The PDK used here is ASAP7 with modified .lib files: the timing, capacitance and power values were changed, while the .lef, .gds and wire RC files are unchanged. All results below are for the modified .lib, and differ from what the original PDK gives.

$ cat config.mk
export PLATFORM = asap7
export DESIGN_NAME = ysyx22041405_wbu
export DESIGN_NICKNAME = d
export VERILOG_FILES = /design/src/rtl/ysyx22041405_wbu.sv
export SDC_FILE = /design/constraint.sdc
export NUM_CORES = 1
export LEC_CHECK = 0
export ABC_AREA = 1
export BUFFER_PORTS_ARGS = -buffer_cell BUFx4_ASAP7_75t_R
export CORE_ASPECT_RATIO = 0.9
export CORE_MARGIN = 1
export CORE_UTILIZATION = 55
export CORNER = TC
export CTS_CLUSTER_DIAMETER = 8
export DETAILED_ROUTE_END_ITERATION = 10
export PLACE_DENSITY = 0.78
export SLEW_MARGIN = 10
export SYNTH_ARGS = -nofsm -noshare
export SYNTH_HDL_FRONTEND = slang
export SYNTH_SLANG_ARGS = --single-unit
export TC_NLDM_LIB_FILES = /design/modified/asap7sc7p5t_AO_RVT_TT_nldm_211120.lib /design/modified/asap7sc7p5t_INVBUF_RVT_TT_nldm_220122.lib /design/modified/asap7sc7p5t_OA_RVT_TT_nldm_211120.lib /design/modified/asap7sc7p5t_SIMPLE_RVT_TT_nldm_211120.lib /design/modified/asap7sc7p5t_SEQ_RVT_TT_nldm_220123.lib
export TNS_END_PERCENT = 10
$ cat constraint.sdc
# times in ps, capacitances in fF
create_clock -name clk -period 430 [get_ports clk]
set_input_delay 86 -clock clk [delete_from_list [all_inputs] [get_ports clk]]
set_output_delay 86 -clock clk [all_outputs]
set_load 2 [all_outputs]
$ cat src/rtl/ysyx22041405_wbu.sv
// rtl/ysyx22041405_wbu.sv - writeback unit: EXU/LSU arbitration, load formatting, regfile write, busy scoreboard
module ysyx22041405_wbu #(
  parameter int WIDTH = 32
) (
  input  logic             clk,
  input  logic             rst,
  input  logic             exu_valid,
  output logic             exu_ready,
  input  logic             exu_wen,
  input  logic [4:0]       exu_rd,
  input  logic [WIDTH-1:0] exu_result,
  input  logic             lsu_valid,
  output logic             lsu_ready,
  input  logic [4:0]       lsu_rd,
  input  logic [1:0]       lsu_size,
  input  logic             lsu_unsigned,
  input  logic [2:0]       lsu_addr_lo,
  input  logic [WIDTH-1:0] lsu_rdata,
  output logic             rf_we,
  output logic [4:0]       rf_waddr,
  output logic [WIDTH-1:0] rf_wdata,
  input  logic             issue_valid,
  input  logic [4:0]       issue_rd,
  input  logic [4:0]       raddr1,
  input  logic [4:0]       raddr2,
  output logic             busy1,
  output logic             busy2,
  output logic             commit,
  output logic [63:0]      retire_cnt
);

  logic             r_rr_lsu;
  logic             r_rf_we;
  logic [4:0]       r_rf_waddr;
  logic [WIDTH-1:0] r_rf_wdata;
  logic             r_commit;
  logic [63:0]      r_retire_cnt;
  logic [31:0]      r_busy;

  logic             w_both;
  logic             w_exu_grant;
  logic             w_lsu_grant;
  logic             w_accept;
  logic [4:0]       w_rd;
  logic             w_we;
  logic [WIDTH-1:0] w_load;
  logic [WIDTH-1:0] w_wdata;
  logic [31:0]      w_busy_nxt;

  // Readies are held low while reset is asserted so nothing handshakes into a clearing unit.
  assign w_both      = exu_valid & lsu_valid;
  assign w_lsu_grant = rst & lsu_valid & (~exu_valid | r_rr_lsu);
  assign w_exu_grant = rst & exu_valid & (~lsu_valid | ~r_rr_lsu);
  assign w_accept    = w_lsu_grant | w_exu_grant;

  assign exu_ready = w_exu_grant;
  assign lsu_ready = w_lsu_grant;

  generate
    if (WIDTH == 64) begin : g_load64
      logic [7:0]  w_b;
      logic [15:0] w_h;
      logic [31:0] w_w;
      assign w_b = lsu_rdata[{lsu_addr_lo, 3'b000} +: 8];
      assign w_h = lsu_rdata[{lsu_addr_lo[2:1], 4'b0000} +: 16];
      assign w_w = lsu_rdata[{lsu_addr_lo[2], 5'b00000} +: 32];
      always_comb begin
        w_load = lsu_rdata;
        case (lsu_size)
          2'd0:    w_load = {{56{w_b[7] & ~lsu_unsigned}}, w_b};
          2'd1:    w_load = {{48{w_h[15] & ~lsu_unsigned}}, w_h};
          2'd2:    w_load = {{32{w_w[31] & ~lsu_unsigned}}, w_w};
          default: w_load = lsu_rdata;
        endcase
      end
    end else begin : g_load32
      logic [7:0]  w_b;
      logic [15:0] w_h;
      logic        w_unused_lane;
      assign w_unused_lane = lsu_addr_lo[2];
      assign w_b = lsu_rdata[{lsu_addr_lo[1:0], 3'b000} +: 8];
      assign w_h = lsu_rdata[{lsu_addr_lo[1], 4'b0000} +: 16];
      // A dword request on a 32-bit core degrades to the full word.
      always_comb begin
        w_load = lsu_rdata;
        case (lsu_size)
          2'd0:    w_load = {{24{w_b[7] & ~lsu_unsigned}}, w_b};
          2'd1:    w_load = {{16{w_h[15] & ~lsu_unsigned}}, w_h};
          default: w_load = lsu_rdata;
        endcase
      end
    end
  endgenerate

  assign w_rd    = w_lsu_grant ? lsu_rd : exu_rd;
  assign w_we    = (w_rd != 5'd0) & (w_lsu_grant | exu_wen);
  assign w_wdata = w_lsu_grant ? w_load : exu_result;

  always_comb begin
    w_busy_nxt = r_busy;
    if (r_rf_we) begin
      w_busy_nxt[r_rf_waddr] = 1'b0;
    end
    // Set after clear: a re-issue of the register being written must stay busy.
    if (issue_valid && (issue_rd != 5'd0)) begin
      w_busy_nxt[issue_rd] = 1'b1;
    end
    w_busy_nxt[0] = 1'b0;
  end

  always_ff @(posedge clk or negedge rst) begin
    if (!rst) begin
      r_rr_lsu     <= 1'b1;
      r_rf_we      <= 1'b0;
      r_rf_waddr   <= 5'd0;
      r_rf_wdata   <= '0;
      r_commit     <= 1'b0;
      r_retire_cnt <= 64'd0;
      r_busy       <= 32'd0;
    end else begin
      r_busy   <= w_busy_nxt;
      r_commit <= w_accept;
      if (w_both) begin
        r_rr_lsu <= ~r_rr_lsu;
      end
      if (w_accept) begin
        r_rf_we      <= w_we;
        r_rf_waddr   <= w_rd;
        r_rf_wdata   <= w_wdata;
        r_retire_cnt <= r_retire_cnt + 64'd1;
      end else begin
        r_rf_we <= 1'b0;
      end
    end
  end

  assign rf_we      = r_rf_we;
  assign rf_waddr   = r_rf_waddr;
  assign rf_wdata   = r_rf_wdata;
  assign commit     = r_commit;
  assign retire_cnt = r_retire_cnt;
  assign busy1      = r_busy[raddr1];
  assign busy2      = r_busy[raddr2];

endmodule
$ cat asap7_excerpts/config.mk
# Some lines of asap7/config.mk
# The design's config.mk overrides what is set with ?=.
export DONT_USE_CELLS          = *x1p*_ASAP7* *xp*_ASAP7*
export DONT_USE_CELLS          += SDF* ICG*
export IO_PLACER_H             ?= M4
export IO_PLACER_V             ?= M5
export MIN_ROUTING_LAYER       ?= M2
export MIN_CLK_ROUTING_LAYER   ?= M4
export MAX_ROUTING_LAYER       ?= M7
$ cat asap7_excerpts/tech.lef
# Some lines of asap7/lef/asap7_tech_1x_201209.lef
LAYER M1
  TYPE ROUTING ;
  DIRECTION VERTICAL ;
  PITCH 0.036 ;
  WIDTH 0.018 ;
END M1
LAYER M2
  TYPE ROUTING ;
  DIRECTION HORIZONTAL ;
  WIDTH 0.018 ;
  PITCH 0.045 0.036 ;
END M2
LAYER M3
  TYPE ROUTING ;
  DIRECTION VERTICAL ;
  PITCH 0.036 ;
  WIDTH 0.018 ;
END M3
LAYER M4
  TYPE ROUTING ;
  DIRECTION HORIZONTAL ;
  PITCH 0.048 ;
  WIDTH 0.024 ;
END M4
LAYER M5
  TYPE ROUTING ;
  DIRECTION VERTICAL ;
  PITCH 0.048 ;
  WIDTH 0.024 ;
END M5
LAYER M6
  TYPE ROUTING ;
  DIRECTION HORIZONTAL ;
  PITCH 0.064 ;
  WIDTH 0.032 ;
END M6
LAYER M7
  TYPE ROUTING ;
  DIRECTION VERTICAL ;
  PITCH 0.064 ;
  WIDTH 0.032 ;
  TYPE ROUTING ;
  DIRECTION VERTICAL ;
END M7
# Some lines of asap7/lef/asap7sc7p5t_28_R_1x_220121a.lef
SITE asap7sc7p5t
  CLASS CORE ;
  SIZE 0.054 BY 0.270 ;
END asap7sc7p5t
$ cat asap7_excerpts/setRC.tcl
# Some lines of asap7/setRC.tcl
# Resistance in kohm and capacitance in fF, per um of wire. Final timing uses extracted values instead.
set_layer_rc -layer M2 -resistance 4.62311E-02 -capacitance 1.84542E-01
set_layer_rc -layer M3 -resistance 3.63251E-02 -capacitance 1.53955E-01
set_layer_rc -layer M4 -resistance 2.03083E-02 -capacitance 1.89434E-01
set_layer_rc -layer M5 -resistance 1.93005E-02 -capacitance 1.71593E-01
set_layer_rc -layer M6 -resistance 1.18619E-02 -capacitance 1.76146E-01
set_layer_rc -layer M7 -resistance 1.25311E-02 -capacitance 1.47030E-01
set_wire_rc -signal -resistance 3.23151E-02 -capacitance 1.73323E-01
set_wire_rc -clock -resistance 5.13971E-02 -capacitance 1.44549E-01
$ cat asap7_excerpts/modified/cells.lib
/* modified .lib (not the original values) */
/* Excerpt of the modified library that the flow read. Cells: for some kinds of gate, the type with
   the most total area after synthesis (run 1). Some cells of the worst setup path after synthesis
   (run 1) are included. Some of that path's arcs have their delay table, with only the index points
   near the path's slews and loads. Of an arc's conditions, only those that set its delay on the
   path are kept. The other tables are samples, cut to their first index points. Units and nominal
   conditions, the same in each file, are given once. Everything else is left out. */
/* /design/modified/asap7sc7p5t_AO_RVT_TT_nldm_211120.lib (modified) */
library (asap7sc7p5t_AO_RVT_TT_nldm_211120) {
  delay_model : table_lookup;
  capacitive_load_unit (1,ff);
  leakage_power_unit : "1pW";
  time_unit : "1ps";
  voltage_unit : "1V";
  nom_voltage : 0.7;
  lu_table_template (delay_template_7x7_x1) {
    variable_1 : input_net_transition;
    variable_2 : total_output_net_capacitance;
  }
  cell (AOI21x1_ASAP7_75t_R) {
    area : 0.11664;
    leakage_power () {
      value : 182.821;
    }
    pin (Y) {
      direction : output;
      function : "(!A1 * !B) + (!A2 * !B)";
      timing () {
        related_pin : "A1";
        timing_sense : negative_unate;
        timing_type : combinational;
        cell_rise (delay_template_7x7_x1) {
          index_1 ("5, 10");
          index_2 ("0.36, 0.72");
          values ( \
            "7.15487, 8.49292", \
            "8.24699, 9.57235" \
          );
        }
      }
    }
    pin (A1) {
      direction : input;
      capacitance : 1.12365;
      rise_capacitance : 1.10982;
      fall_capacitance : 1.12365;
    }
    pin (A2) {
      direction : input;
      capacitance : 0.972922;
      rise_capacitance : 0.972922;
      fall_capacitance : 0.97209;
    }
    pin (B) {
      direction : input;
      capacitance : 1.14571;
      rise_capacitance : 1.14571;
      fall_capacitance : 1.14372;
    }
  }
}
/* /design/modified/asap7sc7p5t_INVBUF_RVT_TT_nldm_220122.lib (modified) */
library (asap7sc7p5t_INVBUF_RVT_TT_nldm_211120) {
  lu_table_template (delay_template_7x7_x1) {
    variable_1 : input_net_transition;
    variable_2 : total_output_net_capacitance;
  }
  cell (BUFx2_ASAP7_75t_R) {
    area : 0.0729;
    leakage_power () {
      value : 132.333;
    }
    pin (Y) {
      direction : output;
      function : "A";
      timing () {
        related_pin : "A";
        timing_sense : positive_unate;
        timing_type : combinational;
        cell_fall (delay_template_7x7_x1) {
          index_1 ("5, 10");
          index_2 ("5.76, 11.52");
          values ( \
            "24.9059, 33.9066", \
            "26.4939, 35.4951" \
          );
        }
      }
    }
    pin (A) {
      direction : input;
      capacitance : 0.379338;
      rise_capacitance : 0.379338;
      fall_capacitance : 0.379303;
    }
  }
  cell (BUFx3_ASAP7_75t_R) {
    area : 0.08748;
    pin (Y) {
      direction : output;
      function : "A";
      timing () {
        related_pin : "A";
        timing_sense : positive_unate;
        timing_type : combinational;
        cell_rise (delay_template_7x7_x1) {
          index_1 ("10, 20");
          index_2 ("5.76, 11.52, 23.04");
          values ( \
            "22.0613, 29.3941, 43.6803", \
            "25.0737, 32.3279, 46.6193" \
          );
        }
      }
    }
    pin (A) {
      direction : input;
      capacitance : 0.447009;
      rise_capacitance : 0.447009;
      fall_capacitance : 0.446992;
    }
  }
  cell (INVx1_ASAP7_75t_R) {
    area : 0.04374;
    leakage_power () {
      value : 53.7167;
    }
    pin (Y) {
      direction : output;
      function : "!A";
    }
    pin (A) {
      direction : input;
      capacitance : 0.582732;
      rise_capacitance : 0.582732;
      fall_capacitance : 0.582468;
    }
  }
  cell (INVx2_ASAP7_75t_R) {
    area : 0.05832;
    pin (Y) {
      direction : output;
      function : "!A";
      timing () {
        related_pin : "A";
        timing_sense : negative_unate;
        timing_type : combinational;
        cell_rise (delay_template_7x7_x1) {
          index_1 ("20, 40");
          index_2 ("1.44, 2.88");
          values ( \
            "9.96363, 13.3373", \
            "13.382, 18.0752" \
          );
        }
      }
    }
    pin (A) {
      direction : input;
      capacitance : 1.12124;
      rise_capacitance : 1.12124;
      fall_capacitance : 1.12011;
    }
  }
}
/* /design/modified/asap7sc7p5t_OA_RVT_TT_nldm_211120.lib (modified) */
library (asap7sc7p5t_OA_RVT_TT_nldm_211120) {
  lu_table_template (delay_template_7x7_x1) {
    variable_1 : input_net_transition;
    variable_2 : total_output_net_capacitance;
  }
  power_lut_template (power_template_7x7_x1) {
    variable_1 : input_transition_time;
    variable_2 : total_output_net_capacitance;
  }
  cell (OA21x2_ASAP7_75t_R) {
    area : 0.10206;
    pin (Y) {
      direction : output;
      function : "(A1 * B) + (A2 * B)";
      timing () {
        related_pin : "A2";
        timing_sense : positive_unate;
        timing_type : combinational;
        cell_rise (delay_template_7x7_x1) {
          index_1 ("5, 10");
          index_2 ("1.44, 2.88, 5.76");
          values ( \
            "10.859, 12.8055, 16.1778", \
            "11.6382, 13.5853, 16.9561" \
          );
        }
      }
      timing () {
        related_pin : "B";
        timing_sense : positive_unate;
        timing_type : combinational;
        when : "(A1 * !A2)";
        cell_rise (delay_template_7x7_x1) {
          index_1 ("5, 10");
          index_2 ("1.44, 2.88");
          values ( \
            "11.5502, 13.4994", \
            "12.1601, 14.1084" \
          );
        }
      }
    }
    pin (A1) {
      direction : input;
      capacitance : 0.599059;
      rise_capacitance : 0.590917;
      fall_capacitance : 0.599059;
    }
    pin (A2) {
      direction : input;
      capacitance : 0.631682;
      rise_capacitance : 0.630638;
      fall_capacitance : 0.631682;
    }
    pin (B) {
      direction : input;
      capacitance : 0.618466;
      rise_capacitance : 0.618466;
      fall_capacitance : 0.61032;
    }
  }
  cell (OAI21x1_ASAP7_75t_R) {
    area : 0.11664;
    leakage_power () {
      value : 162.499;
    }
    pin (Y) {
      direction : output;
      function : "(!A1 * !A2) + (!B)";
      internal_power () {
        related_pin : "B";
        when : "(!A1 * A2)";
        rise_power (power_template_7x7_x1) {
          index_1 ("5, 10");
          index_2 ("0.72, 1.44");
          values ( \
            "0.21081, 0.213074", \
            "0.204669, 0.20877" \
          );
        }
      }
    }
    pin (A1) {
      direction : input;
      capacitance : 1.20139;
      rise_capacitance : 1.20139;
      fall_capacitance : 1.18481;
    }
    pin (A2) {
      direction : input;
      capacitance : 1.0287;
      rise_capacitance : 1.0287;
      fall_capacitance : 1.02862;
    }
    pin (B) {
      direction : input;
      capacitance : 1.35075;
      rise_capacitance : 1.34843;
      fall_capacitance : 1.35075;
    }
  }
}
/* /design/modified/asap7sc7p5t_SIMPLE_RVT_TT_nldm_211120.lib (modified) */
library (asap7sc7p5t_SIMPLE_RVT_TT_nldm_211120) {
  lu_table_template (delay_template_7x7_x1) {
    variable_1 : input_net_transition;
    variable_2 : total_output_net_capacitance;
  }
  power_lut_template (power_template_7x7_x1) {
    variable_1 : input_transition_time;
    variable_2 : total_output_net_capacitance;
  }
  cell (AND2x2_ASAP7_75t_R) {
    area : 0.08748;
    leakage_power () {
      value : 188.73;
    }
    pin (Y) {
      direction : output;
      function : "(A * B)";
      timing () {
        related_pin : "A";
        timing_sense : positive_unate;
        timing_type : combinational;
        cell_rise (delay_template_7x7_x1) {
          index_1 ("5, 10");
          index_2 ("1.44, 2.88");
          values ( \
            "10.3994, 12.3171", \
            "11.0477, 12.9596" \
          );
        }
      }
    }
    pin (A) {
      direction : input;
      capacitance : 0.376994;
      rise_capacitance : 0.376994;
      fall_capacitance : 0.36668;
    }
    pin (B) {
      direction : input;
      capacitance : 0.410531;
      rise_capacitance : 0.410299;
      fall_capacitance : 0.410531;
    }
  }
  cell (NAND2x1_ASAP7_75t_R) {
    area : 0.08748;
    leakage_power () {
      value : 101.271;
    }
    pin (Y) {
      direction : output;
      function : "(!A) + (!B)";
      timing () {
        related_pin : "B";
        timing_sense : negative_unate;
        timing_type : combinational;
        cell_fall (delay_template_7x7_x1) {
          index_1 ("5, 10");
          index_2 ("1.44, 2.88");
          values ( \
            "5.02267, 7.4363", \
            "5.95921, 8.36041" \
          );
        }
      }
      internal_power () {
        related_pin : "B";
        rise_power (power_template_7x7_x1) {
          index_1 ("5, 10, 20");
          index_2 ("0.72, 1.44");
          values ( \
            "0.160933, 0.167335", \
            "0.154602, 0.159617", \
            "0.148338, 0.152155" \
          );
        }
      }
    }
    pin (A) {
      direction : input;
      capacitance : 0.901067;
      rise_capacitance : 0.901067;
      fall_capacitance : 0.868114;
    }
    pin (B) {
      direction : input;
      capacitance : 0.901201;
      rise_capacitance : 0.899847;
      fall_capacitance : 0.901201;
    }
  }
  cell (NOR2x1_ASAP7_75t_R) {
    area : 0.08748;
    leakage_power () {
      value : 90.2691;
    }
    pin (Y) {
      direction : output;
      function : "(!A * !B)";
      timing () {
        related_pin : "B";
        timing_sense : negative_unate;
        timing_type : combinational;
        cell_fall (delay_template_7x7_x1) {
          index_1 ("5, 10, 20");
          index_2 ("0.72, 1.44");
          values ( \
            "4.9831, 6.65571", \
            "6.0708, 7.73294", \
            "7.82701, 9.93885" \
          );
        }
      }
    }
    pin (A) {
      direction : input;
      capacitance : 0.841142;
      rise_capacitance : 0.809544;
      fall_capacitance : 0.841142;
    }
    pin (B) {
      direction : input;
      capacitance : 0.854431;
      rise_capacitance : 0.854431;
      fall_capacitance : 0.852356;
    }
  }
  cell (OR3x1_ASAP7_75t_R) {
    area : 0.08748;
    leakage_power () {
      value : 129.41;
    }
    pin (Y) {
      direction : output;
      function : "(A) + (B) + (C)";
      timing () {
        related_pin : "A";
        timing_sense : positive_unate;
        timing_type : combinational;
        cell_rise (delay_template_7x7_x1) {
          index_1 ("5, 10, 20");
          index_2 ("0.72, 1.44");
          values ( \
            "10.6438, 13.092", \
            "11.9843, 14.4279", \
            "14.2843, 16.7338" \
          );
        }
      }
    }
    pin (A) {
      direction : input;
      capacitance : 0.502783;
      rise_capacitance : 0.502783;
      fall_capacitance : 0.501;
    }
    pin (B) {
      direction : input;
      capacitance : 0.470103;
      rise_capacitance : 0.460482;
      fall_capacitance : 0.470103;
    }
    pin (C) {
      direction : input;
      capacitance : 0.470346;
      rise_capacitance : 0.459827;
      fall_capacitance : 0.470346;
    }
  }
  cell (TIEHIx1_ASAP7_75t_R) {
    area : 0.04374;
    leakage_power () {
      value : 0.911906;
    }
    pin (H) {
      direction : output;
      function : "1";
    }
  }
  cell (XOR2x2_ASAP7_75t_R) {
    area : 0.16038;
    leakage_power () {
      value : 291.94;
    }
    pin (Y) {
      direction : output;
      function : "(A * !B) + (!A * B)";
      timing () {
        related_pin : "A";
        timing_sense : positive_unate;
        timing_type : combinational;
        when : "!B";
        cell_rise (delay_template_7x7_x1) {
          index_1 ("5, 10, 20");
          index_2 ("1.44, 2.88");
          values ( \
            "20.1577, 23.5763", \
            "21.2133, 24.6296", \
            "23.1706, 26.571" \
          );
        }
      }
    }
    pin (A) {
      direction : input;
      capacitance : 0.699836;
      rise_capacitance : 0.637752;
      fall_capacitance : 0.699836;
    }
    pin (B) {
      direction : input;
      capacitance : 0.738744;
      rise_capacitance : 0.738744;
      fall_capacitance : 0.732896;
    }
  }
}
/* /design/modified/asap7sc7p5t_SEQ_RVT_TT_nldm_220123.lib (modified) */
library (asap7sc7p5t_SEQ_RVT_TT_nldm_220123) {
  lu_table_template (delay_template_7x7) {
    variable_1 : input_net_transition;
    variable_2 : total_output_net_capacitance;
  }
  power_lut_template (passive_power_template_7x1) {
    variable_1 : input_transition_time;
  }
  cell (DFFASRHQNx1_ASAP7_75t_R) {
    area : 0.37908;
    leakage_power () {
      value : 349.152;
    }
    pin (QN) {
      direction : output;
      function : "IQN";
      timing () {
        related_pin : "CLK";
        timing_sense : non_unate;
        timing_type : rising_edge;
        cell_rise (delay_template_7x7) {
          index_1 ("5, 10");
          index_2 ("0.72, 1.44, 2.88");
          values ( \
            "32.3102, 35.5777, 40.951", \
            "33.3967, 36.6632, 42.0402" \
          );
        }
      }
    }
    pin (CLK) {
      direction : input;
      capacitance : 0.45827;
      rise_capacitance : 0.45827;
      fall_capacitance : 0.456485;
      internal_power () {
        when : "(!D * !RESETN * !SETN * !QN)";
        rise_power (passive_power_template_7x1) {
          index_1 ("5, 10");
          values ( \
            "0.154868, 0.153183" \
          );
        }
      }
    }
    pin (D) {
      direction : input;
      capacitance : 0.556062;
      rise_capacitance : 0.556062;
      fall_capacitance : 0.553167;
    }
    pin (RESETN) {
      direction : input;
      capacitance : 0.732392;
      rise_capacitance : 0.732392;
      fall_capacitance : 0.729951;
    }
    pin (SETN) {
      direction : input;
      capacitance : 1.06866;
      rise_capacitance : 1.06647;
      fall_capacitance : 1.06866;
    }
    ff (IQN,IQNN) {
      clear : "!SETN";
      clocked_on : "CLK";
      next_state : "!D";
      preset : "!RESETN";
    }
  }
}
The following results are with the modified .lib, not the original.
# --- After elaboration in Yosys (flattened, before gate mapping) ---
# Index checks and enable logic that the tools add are counted.
# Widths: inputs -> output; s select.
totals:
  regBits: 135
  input_bits: 101
  word_cells: 56
op_classes:
  n_mux: 14
  n_eq_ne: 1
  n_addsub: 1
  n_shift: 2
  bitwise_logic: 19
  reduce_logical: 6
  magnitude_cmp: 6
op_table:
  columns: ["operator", "count"]
  rows:
  - ["$mux 32", 3]
  - ["$add 64x1->64 const B", 1]
  - ["$pmux 32 s2", 1]
  - ["$and 32x32->32", 1]
  - ["$not 32->32", 1]
  - ["$or 32x32->32", 1]
  - ["$shiftx 32x6->16", 1]
  - ["$shiftx 32x6->8", 1]
  - ["$lt 5x6->1 const B", 4]
  - ["$bmux 1 s5", 2]
  - ["$demux 1 s5", 2]
  - ["$ge 5x1->1 const B", 2]
  - ["$reduce_bool 5->1", 2]
  - ["$and 1x1->1", 8]
  - ["$mux 1", 5]
  - ["$mux 5", 1]
  - ["$not 1->1", 4]
  - ["$or 1x1->1", 4]
  - ["$logic_and 1x1->1", 3]
  - ["$eq 2x1->1 const B", 1]
  - ["$logic_not 2->1", 1]

# --- Depth between registers and ports, before layout ---
# Gate-level depths: netlist (run 1).
depth:
  depth_word: 9
  mapped_depth: 10

# --- Worst setup path before layout (run 1) ---
# Ideal clock, no wire load.
synth_timing:
  path_kind: "input port to output port"
  startpoint: "input port raddr1[0]"
  endpoint: "output port busy1"
  stages: 9
  t_arrival_ps: 207.4
  n_path_buf: 2
  path_slack_ps: 136.6
  cell_sequence: "BUFx2 -> INVx2 -> BUFx3 -> OA21x2 -> OA21x2 -> OA21x2 -> NOR2x1 -> OAI21x1 -> NAND2x1"
synth_between:
  elab_chain_cells: 2
synth_rtl:
  columns: ["element", "line", "rtl"]
  rows:
  - ["start: declaration", "24", "input logic [4:0] raddr1,"]
  - ["$bmux 1 s5", "142", "assign busy1 = r_busy[raddr1];"]
  - ["$mux 1 (not written as such)", "142", null]
  - ["end: declaration", "26", "output logic busy1,"]
# Every way passes these cells. The select of a mux whose other input is x is not followed.

# --- Final worst setup path (run 1) ---
layout_timing:
  startpoint: "input port rst"
  endpoint: "output port lsu_ready"
layout_between:
  elab_chain_cells: 2
layout_rtl:
  columns: ["element", "line", "rtl"]
  rows:
  - ["start: declaration", "6", "input logic rst,"]
  - ["$and 1x1->1 (2 in series)", "52", "assign w_lsu_grant = rst & lsu_valid & (~exu_valid | r_rr_lsu);"]
  - ["end: declaration", "13", "output logic lsu_ready,"]
# Every way passes these cells.

# --- Use of the excerpt's cells after synthesis (run 1) ---
synth_cell_usage:
  columns: ["lib_cell", "count", "total_area_um2"]
  rows:
  - ["DFFASRHQNx1", 135, 51.176]
  - ["NAND2x1", 217, 18.983]
  - ["OAI21x1", 133, 15.513]
  - ["NOR2x1", 165, 14.434]
  - ["AND2x2", 87, 7.611]
  - ["INVx1", 159, 6.955]
  - ["AOI21x1", 51, 5.949]
  - ["XOR2x2", 30, 4.811]
  - ["OA21x2", 37, 3.776]
  - ["BUFx2", 41, 2.989]
  - ["BUFx3", 13, 1.137]
  - ["OR3x1", 12, 1.050]
  - ["INVx2", 4, 0.233]
  - ["TIEHIx1", 1, 0.044]
  - ["types not in the excerpt (15)", 209, 23.620]
  - ["total", 1294, 158.280]

# --- Slew, load and delay along the worst setup path after synthesis (run 1) ---
# Ideal clock, no wire load.
synth_path_start:
  path_kind: "input port to output port"
  input_arrival_ps: 86.0
synth_arcs:
  columns: ["lib_cell", "arc", "edges", "in_slew_ps", "output_load_fF", "arc_delay_ps", "t_out_ps"]
  rows:
  - ["BUFx2", "A to Y", "fall to fall", 0.0, 7.11, 25.4, 111.4]
  - ["INVx2", "A to Y", "fall to rise", 26.1, 2.22, 13.0, 124.5]
  - ["BUFx3", "A to Y", "rise to rise", 14.7, 10.36, 29.3, 153.8]
  - ["OA21x2", "A1 to Y", "rise to rise", 31.8, 0.62, 14.3, 168.1]
  - ["OA21x2", "B to Y", "rise to rise", 5.3, 0.63, 10.5, 178.6]
  - ["OA21x2", "A2 to Y", "rise to rise", 5.1, 0.85, 10.1, 188.7]
  - ["NOR2x1", "B to Y", "rise to fall", 5.3, 1.03, 5.8, 194.5]
  - ["OAI21x1", "A2 to Y", "fall to rise", 8.5, 0.90, 6.4, 200.8]
  - ["NAND2x1", "B to Y", "rise to fall", 8.5, 2.00, 6.6, 207.4]
synth_capture:
  t_arrival_ps: 207.4
  required_ps: 344.0
  path_slack_ps: 136.6

The following results are with the modified .lib, not the original.
==> impl_metrics.py, run 1 <==
metrics = {
    "run_status": {
        "outcome": "finished, final reports clean",
    },
    "timing": {
        "fmax_mhz": 2940,
        "fin_tns_setup_ps": 0,
        "hold_viol": 0,
        "grt_setup_unrepaired": "no",
        "tightest_slew_ps": 128,
        "fin_ws_ps": 89.8,
        "finalSetupViolations": 0,
        "whs_ps": 33.5,
        "maxSlewViolCount": 0,
        "min_period_ps": 340,
        "fin_skew_ps": 5.27,
        "relSlewSlack": 0.600,
        "timing.final.crit_share": 0.791,
    },
    "clock_tree": {
        "cts_setup_buffers": 0,
        "cts_resized": 0,
        "cts.sinks": 135,
        "htreeDepth": 4,
        "cts_root_buffer": "BUFx4",
        "clock_path_buffers": 2,
        "hold_buffers": 0,
        "tritoncts": "done",
        "clk_latency_ps": 71,
        "numCtsBuffers": 17,
        "path_clk_slew_ps": 15,
    },
    "pwr": {
        "power.leakage_nw": 167,
        "peakVddDrop_uv": 2530,
        "finalPower_mw": 1.24,
        "power_density_nw_per_um2": 6500,
    },
    "global_routing": {
        "grt_max_degree": 65,
        "grt-ovfl-total": 0,
        "grt_pass1_wl_um": 5820,
        "grt_pass1_vias": 11400,
        "track_usage": 0.128,
    },
    "place": {
        "finalWeightedCongestion": 0.603,
        "port_buffers": 206,
        "hpwl_um": 2970,
        "placed_area_sq_um": 184,
        "place_inst": 1699,
        "place_ws_ps": 84.7,
    },
    "route": {
        "drt_iter0_drc": 296,
        "post_drt_wl_per_cell_um": 2.15,
        "ant_nets": 0,
        "via_per_inst": 7.00,
        "via_count": 12100,
        "routed_wl_um": 3720,
        "dr.pass1.iters": 4,
        "drcViolationCount": 0,
    },
    "finish": {
        "nNetsFinal": 1701,
        "antenna_cells": 0,
        "final_core_util": 0.673,
        "layout-drive-gt1-share": 0.260,
        "layout_common_cells": "NAND2x1, BUFx4, NOR2x1",
        "fillers": 1598,
        "layoutNonFillerInstCount": 1731,
        "syn2layout_area_growth_pct": 20.6,
        "stdcell_area_sq_um": 191,
        "layout_commonest_cell": "NAND2x1",
    },
    "worst_setup_path": {
        "worst_setup_path_startpoint": "rst",
        "cp.arrival_ps": 254,
        "r2r-start": "r_rr_lsu$_DFFE_PN1P_",
        "worstSetupStartpointType": "input port",
        "cp-end-kind": "primary output",
        "rrSetupSlack_ps": 166,
        "path_class": "input port to primary output",
        "crit_fanout": 25,
        "crit_required_ps": 344,
    },
    "hold_path": {
        "hold_path.class": "register to register",
        "hp-start": "rf_wdata[2]$_DFFE_PN0P_",
    },
    "floorplan": {
        "row_count": 59,
        "fp.dieH_um": 18.1,
        "io_pins": 208,
        "die_area_sq_um": 360,
        "die_w_um": 19.9,
        "start_util": 0.558,
        "coreArea_sq_um": 284,
    },
    "synthesis": {
        "synth_seq_area_share": 0.323,
        "postSynthAreaPerCell_sq_um": 0.122,
        "netlist_instances": 1294,
        "syn_area_sq_um": 158,
        "ys.warnings.count": 1,
        "async_flop_share": 1.00,
        "ys.flop_type": "DFFASRHQNx1",
        "synthDistinctLibCells": 29,
        "ys_seq_elements": 135,
    },
    "flow_run": {
        "drv_cap": 0,
    },
}
[worst paths after layout]
check                      cells past startpoint                    endpoint
setup / recovery                               5                   lsu_ready
hold / removal                                 1     rf_wdata[2]$_DFFE_PN0P_
setup reg to reg                               7  retire_cnt[35]$_DFFE_PN0P_
hold reg to reg                                1     rf_wdata[2]$_DFFE_PN0P_
max in group asynchronous                      3  retire_cnt[19]$_DFFE_PN0P_
min in group asynchronous                      1    rf_wdata[30]$_DFFE_PN0P_
[synthesized netlist by cell type, types with 17 or more instances]
cell type / number / area (sq um)
NAND3x1: 22 / 3.53
DFFASRHQNx1: 135 / 51.2
AOI22x1: 17 / 2.48
NOR2x1: 165 / 14.4
NAND2x1: 217 / 19.0
INVx1: 159 / 6.95
AND3x1: 68 / 5.95
AND2x2: 87 / 7.61
AOI21x1: 51 / 5.95
BUFx2: 41 / 2.99
OAI21x1: 133 / 15.5
AO21x1: 56 / 4.90
OA21x2: 37 / 3.78
XOR2x2: 30 / 4.81
[power by group]
part	total (mW)	switching [mW]	internal (mW)
Clock	0.356	0.170	0.185
Combinational	0.544	0.330	0.214
Sequential	0.341	0.0816	0.259
Total	1.24	0.582	0.659
[critical path, cell delays in order]
cell	delay (ps)
BUFx4	29
AND2x2	27
NAND2x2	44
INVx2	16
BUFx4	28
[layer usage]
| metal | up-vias | GRT usage | wire length, um |
|---|---|---|---|
| M1 | 4632 | - | - |
| M2 | 6518 | 0.306 | 1360 |
| M3 | 849 | 0.241 | 1690 |
| M5 | 0 | 0.0282 | 109 |
| M4 | 124 | 0.0582 | 555 |
| M6 | 0 | 0 | 0 |
| M7 | - | 0 | 0 |
[flip-flops by register name, summed over array words and instances (netlist names)]
signal	count
rf_waddr	5
r_busy	31
commit	1
retire_cnt	64
rf_wdata	32
rf_we	1
r_rr_lsu	1
[cells by family after synthesis]
logic type,after synthesis,synth area share
AOI/OAI and AO/OA,316,0.230
xor gates and xnor gates,30,0.0304
buffers and inverters,223,0.0778
DFF,135,0.323
other,1,0.000276
and+or+nand+nor,589,0.339
[cell type report]
type	instances	area, sq um	area share
Inverter	164	7.29	0.0382
Timing Repair Buffer	212	21.9	0.115
Clock inverter	12	2.13	0.0111
Sequential cell	135	51.2	0.268
Tie cell	135	5.90	0.0309
Clock buffer	20	4.36	0.0228
Tap cell	118	3.44	0.0180
Multi-Input combinational cell	935	94.7	0.496
No activity file was read; power rests on OpenSTA's default activity.
==> run 2: changes to the inputs <==
--- a/config.mk
+++ b/config.mk
@@ -5,7 +5,7 @@
 export SDC_FILE = /design/constraint.sdc
 export NUM_CORES = 1
 export LEC_CHECK = 0
-export ABC_AREA = 1
+export ABC_AREA = 0
 export BUFFER_PORTS_ARGS = -buffer_cell BUFx4_ASAP7_75t_R
 export CORE_ASPECT_RATIO = 0.9
 export CORE_MARGIN = 1
@@ -13,7 +13,7 @@
 export CORNER = TC
 export CTS_CLUSTER_DIAMETER = 8
 export DETAILED_ROUTE_END_ITERATION = 10
-export PLACE_DENSITY = 0.78
+export PLACE_DENSITY = 0.8
 export SLEW_MARGIN = 10
 export SYNTH_ARGS = -nofsm -noshare
 export SYNTH_HDL_FRONTEND = slang
==> constraint.sdc (replaced) <==
# times in ps, capacitances in fF
create_clock -name clk -period 346 [get_ports clk]
set_input_delay 69.2 -clock clk [delete_from_list [all_inputs] [get_ports clk]]
set_output_delay 69.2 -clock clk [all_outputs]
set_load 2 [all_outputs]
The following results are with the modified .lib, not the original.
==> impl_metrics.py, run 2 <==
metrics = {
    "synthesis": {
        "synth_most_common_cell": "INVx1",
        "ys.warnings.count": 1,
        "synthDistinctLibCells": 29,
        "postSynthAreaPerCell_sq_um": 0.137,
        "async_flop_share": 1.00,
        "synth_seq_area_share": 0.415,
        "ys_seq_elements": 135,
        "synth_area_leaders": "DFFASRHQNx1, AO21x1, INVx1, XNOR2x2, OR3x1",
        "netlist_instances": 897,
        "yosysTopAreaCellShare": 0.415,
        "synth_top_area_cell": "DFFASRHQNx1",
        "syn_area_sq_um": 123,
        "ys.flop_type": "DFFASRHQNx1",
        "synth.top_cells.by_count": "INVx1, DFFASRHQNx1, AO21x1",
    },
    "timing": {
        "grt_setup_unrepaired": "no",
        "relSlewSlack": 0.430,
        "tightest_slew_ps": 183,
        "hold_viol": 0,
        "fmax_mhz": 3320,
        "timing.final.crit_share": 0.870,
        "finalSetupViolations": 0,
        "min_period_ps": 301,
        "fin_skew_ps": 6.95,
        "maxSlewViolCount": 0,
        "fin_tns_setup_ps": 0,
    },
    "place": {
        "hpwl_um": 2270,
        "port_buffers": 206,
        "place_inst": 1294,
        "finalWeightedCongestion": 0.579,
    },
    "finish": {
        "layoutNonFillerInstCount": 1326,
        "syn2layout_area_growth_pct": 26.7,
        "layout-drive-gt1-share": 0.328,
        "antenna_cells": 0,
        "layout_common_cells": "BUFx4, INVx1, DFFASRHQNx1, TIEHIx1, AO21x1",
        "largest_reg_flops": 64,
        "nNetsFinal": 1310,
        "layout_commonest_cell": "BUFx4",
        "final_core_util": 0.708,
        "fillers": 1188,
    },
    "route": {
        "wl_m2_um": 1010,
        "wl_m4_um": 445,
        "via_count": 9791,
        "routed_wl_um": 2940,
        "wl_m3_um": 1390,
        "drcViolationCount": 0,
        "drt_iter0_drc": 252,
        "via_per_inst": 7.38,
        "dr.pass1.iters": 4,
        "post_drt_wl_per_cell_um": 2.22,
        "ant_nets": 0,
    },
    "worst_setup_path": {
        "cp.depth": 7,
        "crit_buf_inv": 2,
        "cp.arrival_ps": 232,
        "crit_required_ps": 277,
        "slowest_stage": "BUFx4",
        "worstSetupStartpointType": "input port",
        "crit_chain": "BUFx4 > NAND2x1 > OA211x2 > AO21x1 > OR5x1 > AND3x1 > BUFx4",
        "cp-end-kind": "primary output",
        "worst_setup_path_startpoint": "raddr2[1]",
        "cp_top_family": "buffers and inverters",
        "r2r-start": "retire_cnt[1]$_DFFE_PN0P_",
        "crit_fanout": 31,
        "cpPeakStageDelay_ps": 38,
        "r2r_cells": 5,
        "path_class": "input port to primary output",
        "crit_top_cell": "BUFx4",
    },
    "global_routing": {
        "grt-ovfl-total": 0,
        "grt_max_degree": 76,
        "grt_pass1_vias": 8971,
        "track_usage": 0.123,
        "grt_pass1_wl_um": 4600,
    },
    "clock_tree": {
        "cts_root_buffer": "BUFx4",
        "numCtsBuffers": 17,
        "cts.sinks": 135,
        "clk_latency_ps": 72,
        "hold_buffers": 0,
        "cts_resized": 0,
        "clock_path_buffers": 2,
        "cts_setup_buffers": 0,
        "tritoncts": "done",
        "htreeDepth": 4,
        "path_clk_slew_ps": 13,
    },
    "flow_run": {
        "drv_cap": 0,
    },
    "hold_path": {
        "hold_path.class": "input port to register",
        "hp-start": "lsu_rd[0]",
        "hold-path-cell-count": 2,
    },
    "floorplan": {
        "coreArea_sq_um": 221,
        "fp.dieH_um": 16.2,
        "die_w_um": 17.8,
        "row_count": 52,
        "die_area_sq_um": 288,
        "start_util": 0.559,
        "io_pins": 208,
    },
    "run_status": {
        "outcome": "finished, final reports clean",
    },
    "pwr": {
        "power.leakage_nw": 127,
        "finalPower_mw": 1.41,
        "power_density_nw_per_um2": 9050,
        "peakVddDrop_uv": 3560,
    },
}
## run 2: cell types whose count changed in the layout (fill, tap and decap cells not counted), moves of 22 or more
| cell | change |
|---|---|
| NAND3x1 | -22 |
| NOR2x1 | -136 |
| AND2x2 | -60 |
| AND3x1 | -40 |
| NAND2x1 | -179 |
| OAI21x1 | -108 |
| OR3x1 | +47 |
| OR4x1 | +42 |
| AO21x1 | +26 |
| XNOR2x1 | +26 |
| XNOR2x2 | +37 |
| OR5x1 | +27 |
| OA211x2 | +26 |
| XOR2x2 | -30 |
## run 2: final timing paths
check | slack, ps | to
max in group asynchronous | 250 | r_busy[15]$_DFF_PN0_
hold / removal | 24 | rf_waddr[0]$_DFFE_PN0P_
hold reg to reg | 34 | rf_wdata[12]$_DFFE_PN0P_
min in group asynchronous | 28 | retire_cnt[15]$_DFFE_PN0P_
setup reg to reg | 92 | retire_cnt[26]$_DFFE_PN0P_
setup / recovery | 45 | busy2
## run 2: cell type report
type	count	area, sq um	share of cell area
clock buffer	19	3.92	0.0251
clock inverter	13	2.20	0.0141
inverter	138	6.04	0.0386
sequential	135	51.2	0.328
tie	135	5.90	0.0378
tap	104	3.03	0.0194
multi-input combinational	569	61.9	0.396
timing repair buffer	213	22.0	0.141
## run 2: logic make-up (layout without fill, tap and decap cells)
logic type,after synthesis,in the layout,share of synthesized area
compound gates,234,234,0.212
xor+xnor,63,63,0.0850
buf+inv,192,383,0.0824
other cells,1,135,0.000355
simple gates,272,272,0.205
flops,135,135,0.415
## run 2: through the flow
stage	cell area, sq um	hold slack [ps]	setup slack (ps)
floorplan	129	32.5	71.9
global placement	150	33.7	48.4
detailed placement	150	33.5	48.1
CTS	156	23.1	46.5
global route	156	19.5	39.1
finish	156	24.4	45.0
## run 2: routing by layer
layer | GRT usage | part of all wire
M7 | 0 | 0
M6 | 0 | 0
M5 | 0.0292 | 0.033
M4 | 0.0695 | 0.15
M3 | 0.235 | 0.47
M2 | 0.273 | 0.34
## run 2: worst register-to-register path: cells and delay by family (launching register included)
family           cells  stage delay [ps]
XOR/XNOR             1               26
flip-flops           1               41
AND/OR/NAND/NOR      4              173
## run 2: where the power goes
| part | switching (mW) | internal [mW] |
|---|---|---|
| combinational | 0.293 | 0.266 |
| clock | 0.206 | 0.208 |
| sequential | 0.111 | 0.331 |
| total | 0.609 | 0.804 |
